==> config.mk <==
export PLATFORM = ihp-sg13g2
export DESIGN_NAME = mod3_serial_msb
export DESIGN_NICKNAME = d
export VERILOG_FILES = /design/src/rtl/mod3_pkg.sv /design/src/rtl/mod3_step_cell.sv /design/src/rtl/mod3_serial_msb.sv
export SDC_FILE = /design/constraint.sdc
export NUM_CORES = 1
export LEC_CHECK = 0
export CAP_MARGIN = 20
export CORE_AREA = 18 18 81 84
export CTS_CLUSTER_DIAMETER = 30
export DETAILED_ROUTE_END_ITERATION = 10
export DIE_AREA = 0 0 99 102
export DONT_BUFFER_PORTS = 1
export GPL_ROUTABILITY_DRIVEN = 1
export HOLD_SLACK_MARGIN = 0.15
export PLACE_DENSITY_LB_ADDON = 0.05
export SYNTH_ARGS = -nofsm -noshare
export SYNTH_HDL_FRONTEND = slang
export SYNTH_HIERARCHICAL = 1
export SYNTH_SLANG_ARGS = --single-unit
==> constraint.sdc <==
create_clock -name clk -period 1.75 [get_ports clk]
set_clock_uncertainty 0.1 [all_clocks]
set_input_delay 0.175 -clock clk [delete_from_list [all_inputs] [get_ports clk]]
set_output_delay 0.175 -clock clk [all_outputs]
set_load 0.005 [all_outputs]
==> src/rtl/mod3_pkg.sv <==
// Shared types and the MSB-first remainder step for the serial mod-3 checker.
package mod3_pkg;

   typedef enum logic [1:0] {IDLE, ACC, DONE} state_t;

   typedef logic [1:0] rem_t;

   localparam rem_t R0 = 2'd0;
   localparam rem_t R1 = 2'd1;
   localparam rem_t R2 = 2'd2;

   // (2*r + b) mod 3; the unreachable encoding 3 is folded onto remainder 0
   function automatic rem_t mod3_step(input rem_t r, input logic b);
      rem_t result;
      case (r)
         R1:      result = b ? R0 : R2;
         R2:      result = b ? R2 : R1;
         default: result = b ? R1 : R0;
      endcase
      return result;
   endfunction

endpackage

==> src/rtl/mod3_step_cell.sv <==
// One combinational MSB-first remainder step, reusable in a parallel unroll.
module mod3_step_cell
   import mod3_pkg::*;
(
   input  rem_t r,
   input  logic b,
   output rem_t r_next
);

   assign r_next = mod3_step(r, b);

endmodule

==> src/rtl/mod3_serial_msb.sv <==
// Serial MSB-first mod-3 divisibility checker: one bit per handshake,
// one registered result plus a done pulse per frame.
module mod3_serial_msb
   import mod3_pkg::*;
#(
   parameter int MAX_BITS = 16,
   parameter int CNT_W    = $clog2(MAX_BITS + 1)
)
(
   input  logic             clk,
   input  logic             rst_n,
   input  logic             bit_in,
   input  logic             bit_valid,
   input  logic             bit_last,
   output logic             bit_ready,
   output logic             Z_out,
   output logic [1:0]       R_out,
   output logic [CNT_W-1:0] nbits_out,
   output logic             err_out,
   output logic             done,
   output logic             busy
);

   state_t           r_state;
   rem_t             r_rem;
   logic [CNT_W-1:0] r_cnt;
   logic             r_ovf;

   logic             w_accept;
   logic             w_inFrame;
   rem_t             w_remBase;
   rem_t             w_remNext;
   logic             w_cntSat;
   logic [CNT_W-1:0] w_cntNext;
   logic             w_ovfNext;

   assign bit_ready = (r_state != DONE);
   assign busy      = (r_state == ACC);
   assign w_accept  = bit_valid & bit_ready;
   assign w_inFrame = (r_state == ACC);

   // A bit accepted in IDLE starts a fresh operand from remainder 0
   assign w_remBase = w_inFrame ? r_rem : R0;

   mod3_step_cell u_step (
      .r      (w_remBase),
      .b      (bit_in),
      .r_next (w_remNext)
   );

   assign w_cntSat  = (r_cnt == CNT_W'(MAX_BITS));
   assign w_cntNext = w_inFrame ? (w_cntSat ? r_cnt : r_cnt + CNT_W'(1)) : CNT_W'(1);
   assign w_ovfNext = w_inFrame & (r_ovf | w_cntSat);

   // Results are loaded on the edge that accepts the last bit, so they and
   // done appear together during the single DONE cycle.
   always_ff @(posedge clk or negedge rst_n) begin
      if (!rst_n) begin
         r_state   <= IDLE;
         r_rem     <= R0;
         r_cnt     <= '0;
         r_ovf     <= 1'b0;
         Z_out     <= 1'b1;
         R_out     <= R0;
         nbits_out <= '0;
         err_out   <= 1'b0;
         done      <= 1'b0;
      end else begin
         done <= 1'b0;
         case (r_state)
            IDLE, ACC: begin
               if (w_accept) begin
                  r_rem <= w_remNext;
                  r_cnt <= w_cntNext;
                  r_ovf <= w_ovfNext;
                  if (bit_last) begin
                     r_state   <= DONE;
                     R_out     <= w_remNext;
                     Z_out     <= (w_remNext == R0);
                     nbits_out <= w_cntNext;
                     err_out   <= w_ovfNext;
                     done      <= 1'b1;
                  end else begin
                     r_state <= ACC;
                  end
               end
            end
            DONE:    r_state <= IDLE;
            default: r_state <= IDLE;
         endcase
      end
   end

endmodule

=== Yosys cells after proc, flatten, opt, wreduce, memory -nomap -nowiden ===
Cells that the tools add are included.

* Flip-flop bits (word level): 20
* Bits in latches: 0
* RAM bits: 0
* ROM bits: 0
* Input port bits: 5
* Output and inout bits: 12
* Logic and storage cells: 37
* Memories kept: 0

* Add/subtract/negate cells: 1
* Multiply operators: 0
* Divide/modulo/power cells: 0
* $lt $le $gt $ge: 0
* Eq/ne operators: 6
* Shift operators: 0
* Multiplexer cells: 13
* Bitwise logic cells: 3
* Reductions and logical operators: 5

{| class="wikitable"
|+ Operators by type and width
! kind !! count
|-
| $mux W2 || 6
|-
| $mux W5 || 2
|-
| $add A5 B1 Y5 const B || 1
|-
| $eq A5 B5 Y1 const B || 1
|-
| $eq A2 B1 Y1 const B || 2
|-
| $logic_not A2 Y1 || 2
|-
| $mux W1 || 4
|-
| $ne A2 B2 Y1 const B || 2
|-
| $pmux W2 S2 || 1
|-
| $reduce_and A3 Y1 || 1
|-
| $and A1 B1 Y1 || 2
|-
| $eq A2 B2 Y1 const B || 1
|-
| $reduce_and A2 Y1 || 1
|-
| $reduce_or A2 Y1 || 1
|-
| $or A1 B1 Y1 || 1
|}

=== Logic depth before layout (Yosys ltp) ===
Gate-level depths: netlist (run 1).

* Depth after elaboration: 5
* Depth in mapped cells: 7
* Depth with buffers taken out: 7

=== Hierarchy ===
Netlist (run 1), hierarchy kept.

{| class="wikitable"
|+ Modules (own cells, without submodules)
! module !! times used !! cells each !! area an instance (sq um) !! sequential area each (sq um)
|-
| mod3_serial_msb || 1 || 84 || 1,642.0 || 979.8
|-
| mod3_step_cell || 1 || 5 || 72.6 || 0.0
|}

=== Least setup slack after synthesis (run 1) ===
OpenSTA, ideal clock, no wires.

* Kind: reg-to-reg
* Start point: reg r_state[0]
* End point: reg Z_out
* Library setup time: 0.122 ns
* Arrival time: 0.901 ns
* Data required time: 1.528 ns
* Setup slack: 0.627 ns
* Cell stages (with the launch flop): 8
* Path buffers: 0
* Period minus slack after synthesis: 1.123 ns
* Path through: dfrbpq_1 inv_1 nor2_2 and2_1 xnor2_1 mux2_1 o21ai_1 o21ai_1

* Longest elaborated chain between the ends: 5
* Elaborated cells between the ends (all ways): 11
* Those cells by class: 4 x eq/ne; 2 x mux; 1 x bitwise; 4 x reduce/logical

{| class="wikitable"
|+ RTL lines
! what !! RTL line !! source
|-
| from (decl) || mod3_serial_msb.sv:24 || <nowiki>state_t r_state;</nowiki>
|-
| from (signal assigned) || mod3_serial_msb.sv:59 || <nowiki>r_state <= IDLE;</nowiki>
|-
| from (signal assigned) || mod3_serial_msb.sv:77 || <nowiki>r_state <= DONE;</nowiki>
|-
| from (signal assigned) || mod3_serial_msb.sv:84 || <nowiki>r_state <= ACC;</nowiki>
|-
| $eq A2 B1 Y1 * || n/a ||
|-
| named net busy || mod3_serial_msb.sv:21 || <nowiki>output logic busy</nowiki>
|-
| $mux W2 * || mod3_serial_msb.sv:43 || <nowiki>assign w_remBase = w_inFrame ? r_rem : R0;</nowiki>
|-
| named net w_remBase[0] || mod3_serial_msb.sv:31 || <nowiki>rem_t w_remBase;</nowiki>
|-
| $eq A2 B2 Y1 / $eq A2 B1 Y1 (equally long branches) || mod3_pkg.sv:15 || <nowiki>case (r)</nowiki>
|-
| $pmux W2 S2 * || mod3_pkg.sv:15 ||
|-
| named net w_remNext[0] || mod3_serial_msb.sv:32 || <nowiki>rem_t w_remNext;</nowiki>
|-
| $logic_not A2 Y1 * || mod3_serial_msb.sv:79 || <nowiki>Z_out <= (w_remNext == R0);</nowiki>
|-
| to (signal assigned) || mod3_serial_msb.sv:79 ||
|-
| to (decl) || mod3_serial_msb.sv:16 || <nowiki>output logic Z_out,</nowiki>
|}

The timed path passes the listed nets; every way through them passes the cells marked *.
A chain may end at the register's enable or synchronous reset.

=== Final worst setup path (run 1) ===
Ends and elaborated chain as after synthesis.

==> flow_summary.yaml, run 1 <==
status:
  status: "finished clean"
clocking:
  postCtsSetupBuffers: 0
  cts_max_level: 2
  cts_root_buf: "buf_2"
  clock_sinks: 20
  clockBufferDepth: 2
  clk_pin_slew_worst_paths_ns: 0.06
  clkLatencyLatePin_ns: 0.19
  cts_tree: "done"
  cts_inserted_buffers: 5
placement:
  dp_slack_ns: 0.451
  place_area_um2: 1710
  hpwl_um: 1880
  io_buffers: 0
  gp_congestion: 0.475
finish:
  nFillCells: 236
  n_antenna_cell: 0
  regArea_um2: 980
  fin_area_um2: 1850
  nets: 109
  syn2layout_area_growth_pct: 7.72
  layout-drive-gt1-share: 0.157
  multi_input_area_um2: 688
worst_hold_path:
  hold_class: "reg -> reg"
  min_from: "r_ovf"
timing:
  finalCritPeriodShare: 0.743
  rsz0062_at_grt: "no"
  fin_tns_setup_ns: 0
  slew_headroom: 0.906
  final-hold-violation-count: 0
  finalSetupViolations: 0
  setup_slack_ns: 0.450
  min_period_ns: 1.30
  drv_fanout: 0
  drv_slew: 0
  worst_hold_slack_ns: 0.194
  timing.fmax_mhz: 769
  tightestPinTransition_ns: 0.235
power_and_ir_drop:
  total_power_w: 0.00102
  ir_worst_vdd_v: 0.00196
  power.density_nw_per_um2: 552
  power.leakage_nw: 144
yosys:
  synth_comb_area_leader: "simple AND/OR/NAND/NOR gates"
  synth_compound_area_frac: 0.109
  synth-xor-area-share: 0.0423
  synth_top_cells_by_area: "dfrbpq_1 57%, o21ai_1 6.3%, mux2_2 5.8%"
  synth_top_cell_by_area: "dfrbpq_1"
  synth_top_area_frac: 0.571
  synth_cell_types: 23
  yosys_warnings: 4
  synth.most_common_cell: "dfrbpq_1"
  ys_ff_latch: 20
  syn_avg_cell_area_um2: 19.3
  synthCells: 89
  syn-cell-area_um2: 1710
  muxShareOfSynthArea: 0.0899
  synthFlopType: "dfrbpq_1"
  seq_area_frac_synth: 0.571
  synth_simple_gate_area_share: 0.160
  synth_fp_nets: 94
  ys_top_cells_by_count: "20 x dfrbpq_1, 12 x o21ai_1, 11 x nand2_1"
floorplan:
  nWellTaps: 0
  die-area_um2: 10100
  fp.dieH_um: 102
  start_util: 0.428
  core_area_um2: 4010
  ios: 17
  std_cell_rows: 17
  fp.dieW_um: 99
global_routing:
  gr-total-overflow: 0
  grt_pass1_vias: 695
  track_usage: 0.0397
  antenna_found_initial: 0
  grt_pass1_wl_um: 4280
  grt_max_degree: 21
run:
  timing.max_cap.violations: 0
critical_path:
  crit_family: "simple AND/OR/NAND/NOR gates"
  crit_top_cell: "o21ai_1"
  cpMaxStageDelayCell: "dfrbpq_1"
  crit_path_max_incr_delay_ns: 0.22
  end_kind: "flop"
  setup.worst_path.start_class: "flop"
  crit_path_cell_trace: "inv_1 -> nor2_2 -> and2_1 -> xnor2_1 -> mux2_1 -> o21ai_1 -> o21ai_1"
  critical_path.max_fanout: 8
  crit_type: "reg -> reg"
  r2r-start: "r_state[0]"
  cp.buffers_inverters: 1
  startpoint: "r_state[0]"
  cp.arrival_ns: 1.27
  required_ns: 1.72
detailed_routing:
  drt_iter0_markers: 39
  avgViaCountPerCell: 6.28
  vias: 641
  drc_errors: 0
  first_pass_iters: 4
  routed_wl_um: 2620
  post_drt_wl_per_cell_um: 25.7
  antenna_left: 0
-- placed cells by master (no fill, tap or decap) --
master,synthesis,routed
nand3_1,2,2
buf_2,0,5
dfrbpq_1,20,20
nor2b_1,1,1
buf_1,0,5
nand4_1,1,1
nor4_1,1,1
nor2_2,1,1
inv_1,4,4
nand2b_1,2,2
dlygate4sd3_1,0,4
nand2_1,11,11
mux2_1,3,3
and2_1,3,3
xnor2_1,2,2
a21o_1,4,4
inv_4,1,1
xor2_1,3,3
mux2_2,5,5
nor3_1,3,3
nor2b_2,2,2
o21ai_1,12,12
nor2_1,2,2
nand2_2,2,2
a21oi_1,3,3
-- path summary, 6_finish.rpt --
path                       cells after the start  slack (ns)  endpoint
setup / recovery                               7        0.45     Z_out
hold / removal                                 2        0.19     r_ovf
setup reg to reg                               7        0.45     Z_out
hold reg to reg                                2        0.19     r_ovf
max in group asynchronous                      3        0.69      done
min in group asynchronous                      2        0.55  r_cnt[0]
-- where the power goes --
group          internal, W  switching (W)
logic            0.0000674      0.0000622
registers         0.000701      0.0000412
clock network    0.0000568      0.0000899
-- metal layers --
metal / routed length [um] / global-route usage / vias to the layer above / share of wire
Metal1: - / - / 347 / -
Metal2: 1340 / 0.0987 / 287 / 0.51
Metal3: 1250 / 0.0635 / 7 / 0.48
Metal4: 32 / 0 / 0 / 0.012
Metal5: 0 / 0 / - / 0
-- cells by family (layout without fill, tap and decap cells) --
| group | after synthesis | after routing |
|---|---|---|
| muxes | 8 | 8 |
| xor gates and xnor gates | 5 | 5 |
| AOI/OAI and AO/OA | 19 | 19 |
| buffers and inverters | 6 | 19 |
| DFF | 20 | 20 |
| and+or+nand+nor | 31 | 31 |
-- per-stage QoR --
step	instances	utilization
finish	102	0.461
global route	102	0.461
CTS	99	0.455
detailed placement	90	0.428
global placement	90	0.428
floorplan	89	-
-- flip-flops by register name, summed over array words and instances, names as in the netlist --
signal and flops:
R_out 2, Z_out 1, done 1, err_out 1
nbits_out 5, r_cnt 5, r_ovf 1, r_rem 2
r_state 2
-- timing repair --
item                                   in CTS  in global routing
endpoints found under the hold margin      30                  0
resized for setup                           0                  0
hold buffers                                4                  0
-- worst register-to-register path, delay by kind of cell (launching register included) --
kind | cells | stage delay [ns]
multiplexers | 1 | 0.15
XOR/XNOR | 1 | 0.08
AO/OA/AOI/OAI | 2 | 0.16
buffers and inverters | 1 | 0.11
AND/OR/NAND/NOR | 2 | 0.36
flip-flops | 1 | 0.22
-- final cells by class --
class                   count  share of cell area
inverters                   5              0.0177
repair buffers              9              0.0550
flip-flops and latches     20               0.530
multi-input cells          63               0.372
clock buffers               5              0.0246
No activity file was read; power rests on OpenSTA's default activity.
==> run 2, diff against run 1 <==
Settings changed: ABC_AREA from default to 1.
Clock period 1.75 ns to 1.21 ns, I/O delays scaled along.
==> run 2 against run 1 <==
Compared with the run above:
- via count up 7.5%
- hold slack better by 0.017 ns
- worst setup slack worse by 0.34 ns
- wire length up 4.0%
- cell area unchanged
- critical path type is now in -> reg
- largest power group unchanged
- highest routed layer unchanged
==> flow_summary.yaml, run 2 <==
yosys:
  synth_top_area_frac: 0.581
  synthFlopType: "dfrbpq_1"
  synth_top_cell_by_area: "dfrbpq_1"
  seq_area_frac_synth: 0.581
  ys_ff_latch: 20
  yosys_warnings: 4
  synth_fp_nets: 107
  synth_compound_area_frac: 0.0484
  synthCells: 102
  synth_simple_gate_area_share: 0.255
  syn_avg_cell_area_um2: 16.5
  synth_cell_types: 17
  synth_comb_area_leader: "simple AND/OR/NAND/NOR gates"
  syn-cell-area_um2: 1690
  ys_top_cells_by_count: "23 x nand2_1, 20 x dfrbpq_1, 11 x inv_1"
  synth_top_cells_by_area: "dfrbpq_1 58%, nand2_1 9.9%, mux2_1 5.4%"
  synth.most_common_cell: "nand2_1"
  muxShareOfSynthArea: 0.0538
  synth-xor-area-share: 0
detailed_routing:
  post_drt_wl_per_cell_um: 23.3
  avgViaCountPerCell: 5.89
  drt_iter0_markers: 39
  routed_wl_um: 2730
  drc_errors: 0
  vias: 689
  first_pass_iters: 3
  antenna_left: 0
clocking:
  clockBufferDepth: 2
  cts_max_level: 2
  cts_tree: "done"
  clk_pin_slew_worst_paths_ns: 0.07
  clock_sinks: 20
  clkLatencyLatePin_ns: 0.20
  cts_inserted_buffers: 5
  cts_root_buf: "buf_2"
critical_path:
  r2r_end: "Z_out"
  setup.worst_path.start_class: "primary input"
  critical_path.max_fanout: 6
  r2r-start: "r_state[1]"
  crit_type: "in -> reg"
  ff2ff_path_depth: 8
  r2r_slack_ns: 0.14
  end_kind: "flop"
  required_ns: 1.20
  cp.arrival_ns: 1.08
timing:
  finalSetupViolations: 0
  drv_fanout: 0
  min_period_ns: 1.10
  rsz0062_at_grt: "no"
  slew_headroom: 0.906
  tightestPinTransition_ns: 0.235
  setup_slack_ns: 0.113
  timing.fmax_mhz: 911
  drv_slew: 0
  finalCritPeriodShare: 0.907
  worst_hold_slack_ns: 0.211
  fin_tns_setup_ns: 0
  final-hold-violation-count: 0
power_and_ir_drop:
  ir_worst_vdd_v: 0.00603
  total_power_w: 0.00136
  power.density_nw_per_um2: 735
  power.leakage_nw: 143
placement:
  hpwl_um: 1970
  gp_congestion: 0.456
  place_area_um2: 1710
  io_buffers: 0
  dp_slack_ns: 0.109
global_routing:
  gr-total-overflow: 0
  grt_max_degree: 21
  grt_pass1_vias: 722
  antenna_found_initial: 0
  track_usage: 0.0427
  grt_pass1_wl_um: 4540
floorplan:
  ios: 17
  fp.dieH_um: 102
  fp.dieW_um: 99
  die-area_um2: 10100
  nWellTaps: 0
  start_util: 0.421
  core_area_um2: 4010
  std_cell_rows: 17
finish:
  nFillCells: 241
  multi_input_area_um2: 610
  nets: 124
  layout-drive-gt1-share: 0.137
  layout_common_cells: "23 x nand2_1, 20 x dfrbpq_1, 11 x inv_1"
  regArea_um2: 980
  layout_commonest_cell: "nand2_1"
  fin_area_um2: 1850
  top_regs: "nbits_out (5), r_cnt (5)"
  n_antenna_cell: 0
  syn2layout_area_growth_pct: 9.46
worst_hold_path:
  worst_hold_path.endpoint: "r_ovf"
  whs_path_depth: 2
  min_from: "r_ovf"
  hold_class: "reg -> reg"
status:
  status: "finished clean"
run:
  timing.max_cap.violations: 0
==> run 2: worst max-delay path by stage <==
| stage | from | end | depth (start not counted) |
|---|---|---|---|
| 2_1_floorplan | r_state[1] | Z_out | 8 |
| 3_3_place_gp | r_state[1] | Z_out | 8 |
| 3_5_place_dp | r_state[1] | Z_out | 8 |
| 4_1_cts | r_state[1] | Z_out | 8 |
| 5_1_grt | r_state[1] | Z_out | 7 |
| 6_report | bit_valid | r_cnt[4] | 7 |
==> run 2: area by class of cell <==
| type | count | share of cell area |
|---|---|---|
| timing repair buffer | 11 | 0.0629 |
| clock buffer | 5 | 0.0246 |
| multi-input combinational | 66 | 0.330 |
| sequential | 20 | 0.530 |
| inverter | 15 | 0.0521 |
==> run 2: kinds of logic after synthesis <==
logic type             after synthesis
muxes                                5
AOI/OAI and AO/OA                    9
buffers and inverters               16
and+or+nand+nor                     52
DFF                                 20
==> run 2: metal layers <==
layer | share of wire | wire, um | track usage
Metal5 | 0 | 0 | 0
Metal4 | 0.0026 | 7 | 0
Metal3 | 0.42 | 1140 | 0.0606
Metal2 | 0.58 | 1580 | 0.116
==> run 2: power by group <==
part / internal (W) / switching, W
logic: 0.0000579 / 0.0000734
clock network: 0.0000824 / 0.000140
registers: 0.000974 / 0.0000303
==> run 2: worst max-delay path, cell delays in order <==
cell	delay (ns)
dlygate4sd3_1	0.37
inv_2	0.04
nor2_2	0.06
buf_1	0.16
buf_1	0.17
nand3_1	0.12
nand2_1	0.05
==> run 2: metrics by stage <==
step / utilization / std cells
floorplan: - / 102
global placement: 0.426 / 105
detailed placement: 0.426 / 105
CTS: 0.453 / 114
global route: 0.461 / 117
finish: 0.461 / 117
==> run 2: repair_timing <==
item,in CTS,in global routing
setup buffers,0,0
resized for setup,0,2
hold buffers,4,0
endpoints found under the setup margin,0,4
endpoints found under the hold margin,33,0
==> run 3, diff against run 2 <==
Settings changed: ABC_AREA 1 to default.
==> run 3 against run 2 <==
Compared with the run above:
- core utilization grew 1.4 points
- clock-buffer cell count stayed put
- fmax grew 1.2%
- global-route usage shrank 0.20 points
- first-iteration DRC count down 18%
- wire length is 1.4% lower
- flip-flop and latch count is the same
- critical path type is now reg -> reg
==> flow_summary.yaml, run 3 (synthesized netlist as in run 1, its figures left out) <==
critical_path:
  worstSetupEndpoint: "Z_out"
  r2r_slack_ns: 0.13
  r2r-start: "r_state[0]"
  critical_path.max_fanout: 4
  cpMaxStageDelayCell: "dfrbpq_1"
  ff2ff_path_depth: 7
  cp.arrival_ns: 1.06
  crit_top_cell: "o21ai_1"
  crit_path_max_incr_delay_ns: 0.22
  crit_type: "reg -> reg"
  r2r_end: "Z_out"
  setup.worst_path.start_class: "flop"
  end_kind: "flop"
  required_ns: 1.19
  crit_path_cell_trace: "inv_1 -> nor2_2 -> and2_1 -> xnor2_1 -> mux2_1 -> o21ai_1 -> o21ai_1"
  startpoint: "r_state[0]"
detailed_routing:
  post_drt_wl_per_cell_um: 25.1
  antenna_left: 0
  dr_wl_metal3_um: 1300
  wl_metal2_um: 1390
  route.metal4.wl_um: 0
  first_pass_iters: 2
  routed_wl_um: 2690
  drt_iter0_markers: 32
  avgViaCountPerCell: 5.93
  drc_errors: 0
  vias: 635
power_and_ir_drop:
  total_power_w: 0.00149
  switching_share: 0.193
  p_int_w: 0.00120
  power.density_nw_per_um2: 782
  ir_worst_vdd_v: 0.00699
  pwr-share-clk: 0.148
  pwr-share-seq: 0.722
  power_frac_comb: 0.130
  p_switching_w: 0.000288
  power.leakage_nw: 140
floorplan:
  fp.dieH_um: 102
  start_util: 0.428
  core_area_um2: 4010
  std_cell_rows: 17
  die-area_um2: 10100
  nWellTaps: 0
  ios: 17
  fp.dieW_um: 99
finish:
  nFillCells: 243
  nets: 114
  syn2layout_area_growth_pct: 10.9
  multi_input_area_um2: 688
  layout-drive-gt1-share: 0.150
  n_antenna_cell: 0
  layout_commonest_cell: "dfrbpq_1"
  instances_no_fill: 107
  fin_area_um2: 1900
  top_regs: "nbits_out (5), r_cnt (5)"
  layout_common_cells: "20 x dfrbpq_1, 12 x o21ai_1, 11 x nand2_1"
  regArea_um2: 980
clocking:
  cts_tree: "done"
  clk_pin_slew_worst_paths_ns: 0.06
  clkLatencyLatePin_ns: 0.20
  cts_max_level: 2
  clockBufferDepth: 2
  cts_inserted_buffers: 5
  ctsResizeCount: 0
  clock_sinks: 20
  cts_root_buf: "buf_2"
placement:
  gp_congestion: 0.489
  io_buffers: 0
  place_area_um2: 1740
  dp.cells: 93
  hpwl_um: 1880
status:
  status: "finished clean"
timing:
  finalCritPeriodShare: 0.896
  rsz0062_at_grt: "no"
  drv_fanout: 0
  min_period_ns: 1.08
  finalSetupViolations: 0
  fin_tns_setup_ns: 0
  tightestPinTransition_ns: 0.227
  timing.fmax_mhz: 922
  drv_slew: 0
  worst_hold_slack_ns: 0.188
  final-hold-violation-count: 0
  slew_headroom: 0.909
worst_hold_path:
  hold_class: "in -> reg"
run:
  timing.max_cap.violations: 0
global_routing:
  gr-total-overflow: 0
  grt_pass1_vias: 683
  grt_pass1_wl_um: 4230
  grt_max_degree: 21
  track_usage: 0.0407
  antenna_found_initial: 0
## run 3: cell types whose count changed in the layout (fill, tap and decap cells not counted), sizes merged, moves of 2 or more
cell and delta:
a21o +4, and2 +3, dlygate4sd3 +2, inv -10, mux2 +3, nand2 -14
nand3 -7, nor2 -4, o21ai +7, xnor2 +2, xor2 +3
## run 3: metrics by stage
stage | setup WS (ns) | utilization
floorplan | 0.0866 | -
global placement | 0.174 | 0.433
detailed placement | 0.147 | 0.433
CTS | 0.117 | 0.465
global route | 0.0441 | 0.474
finish | 0.125 | 0.474
## run 3: cell type report
type / instances / area share
Clock buffer: 5 / 0.0239
Inverter: 5 / 0.0172
Multi-Input combinational cell: 63 / 0.362
Sequential cell: 20 / 0.515
Timing Repair Buffer: 14 / 0.0821
## run 3: repair_timing
item                                    in CTS  in global routing
endpoints found under the setup margin       0                  0
hold buffers                                 5                  1
setup buffers                                0                  0
hold endpoints to repair                    37                  1
## run 3: worst max-delay path, delay by kind of cell (launching register included)
family | cells | cell delay (ns)
xor gates and xnor gates | 1 | 0.08
buffers and inverters | 1 | 0.06
DFF | 1 | 0.22
AOI/OAI and AO/OA | 2 | 0.15
muxes | 1 | 0.14
and+or+nand+nor | 2 | 0.21
## run 3: worst min path at each step
| stage | from | depth (start not counted) | slack, ns | endpoint |
|---|---|---|---|---|
| after global routing | bit_in | 3 | 0.18 | R_out[0] |
| after CTS | bit_in | 3 | 0.16 | R_out[0] |
| after floorplan | rst_n | 0 | 0.12 | R_out[0] |
| after detailed placement | rst_n | 0 | 0.13 | r_cnt[3] |
| after global placement | rst_n | 0 | 0.13 | r_cnt[3] |
| final | bit_in | 3 | 0.19 | r_rem[1] |
## run 3: routing by layer
layer	up-vias	part of all wire	global-route usage
Metal5	-	0	0
Metal4	0	0	0
Metal3	0	0.48	0.0728
Metal2	277	0.52	0.0912
Metal1	358	-	-
## run 3: power groups by stage
stage	clock, W	combinational (W)	sequential (W)
2_1_floorplan	0	0.000150	0.00107
3_3_place_gp	0	0.000171	0.00109
3_5_place_dp	0	0.000171	0.00109
4_1_cts	0.000229	0.000193	0.00108
5_1_grt	0.000259	0.000220	0.00108
6_report	0.000220	0.000193	0.00107
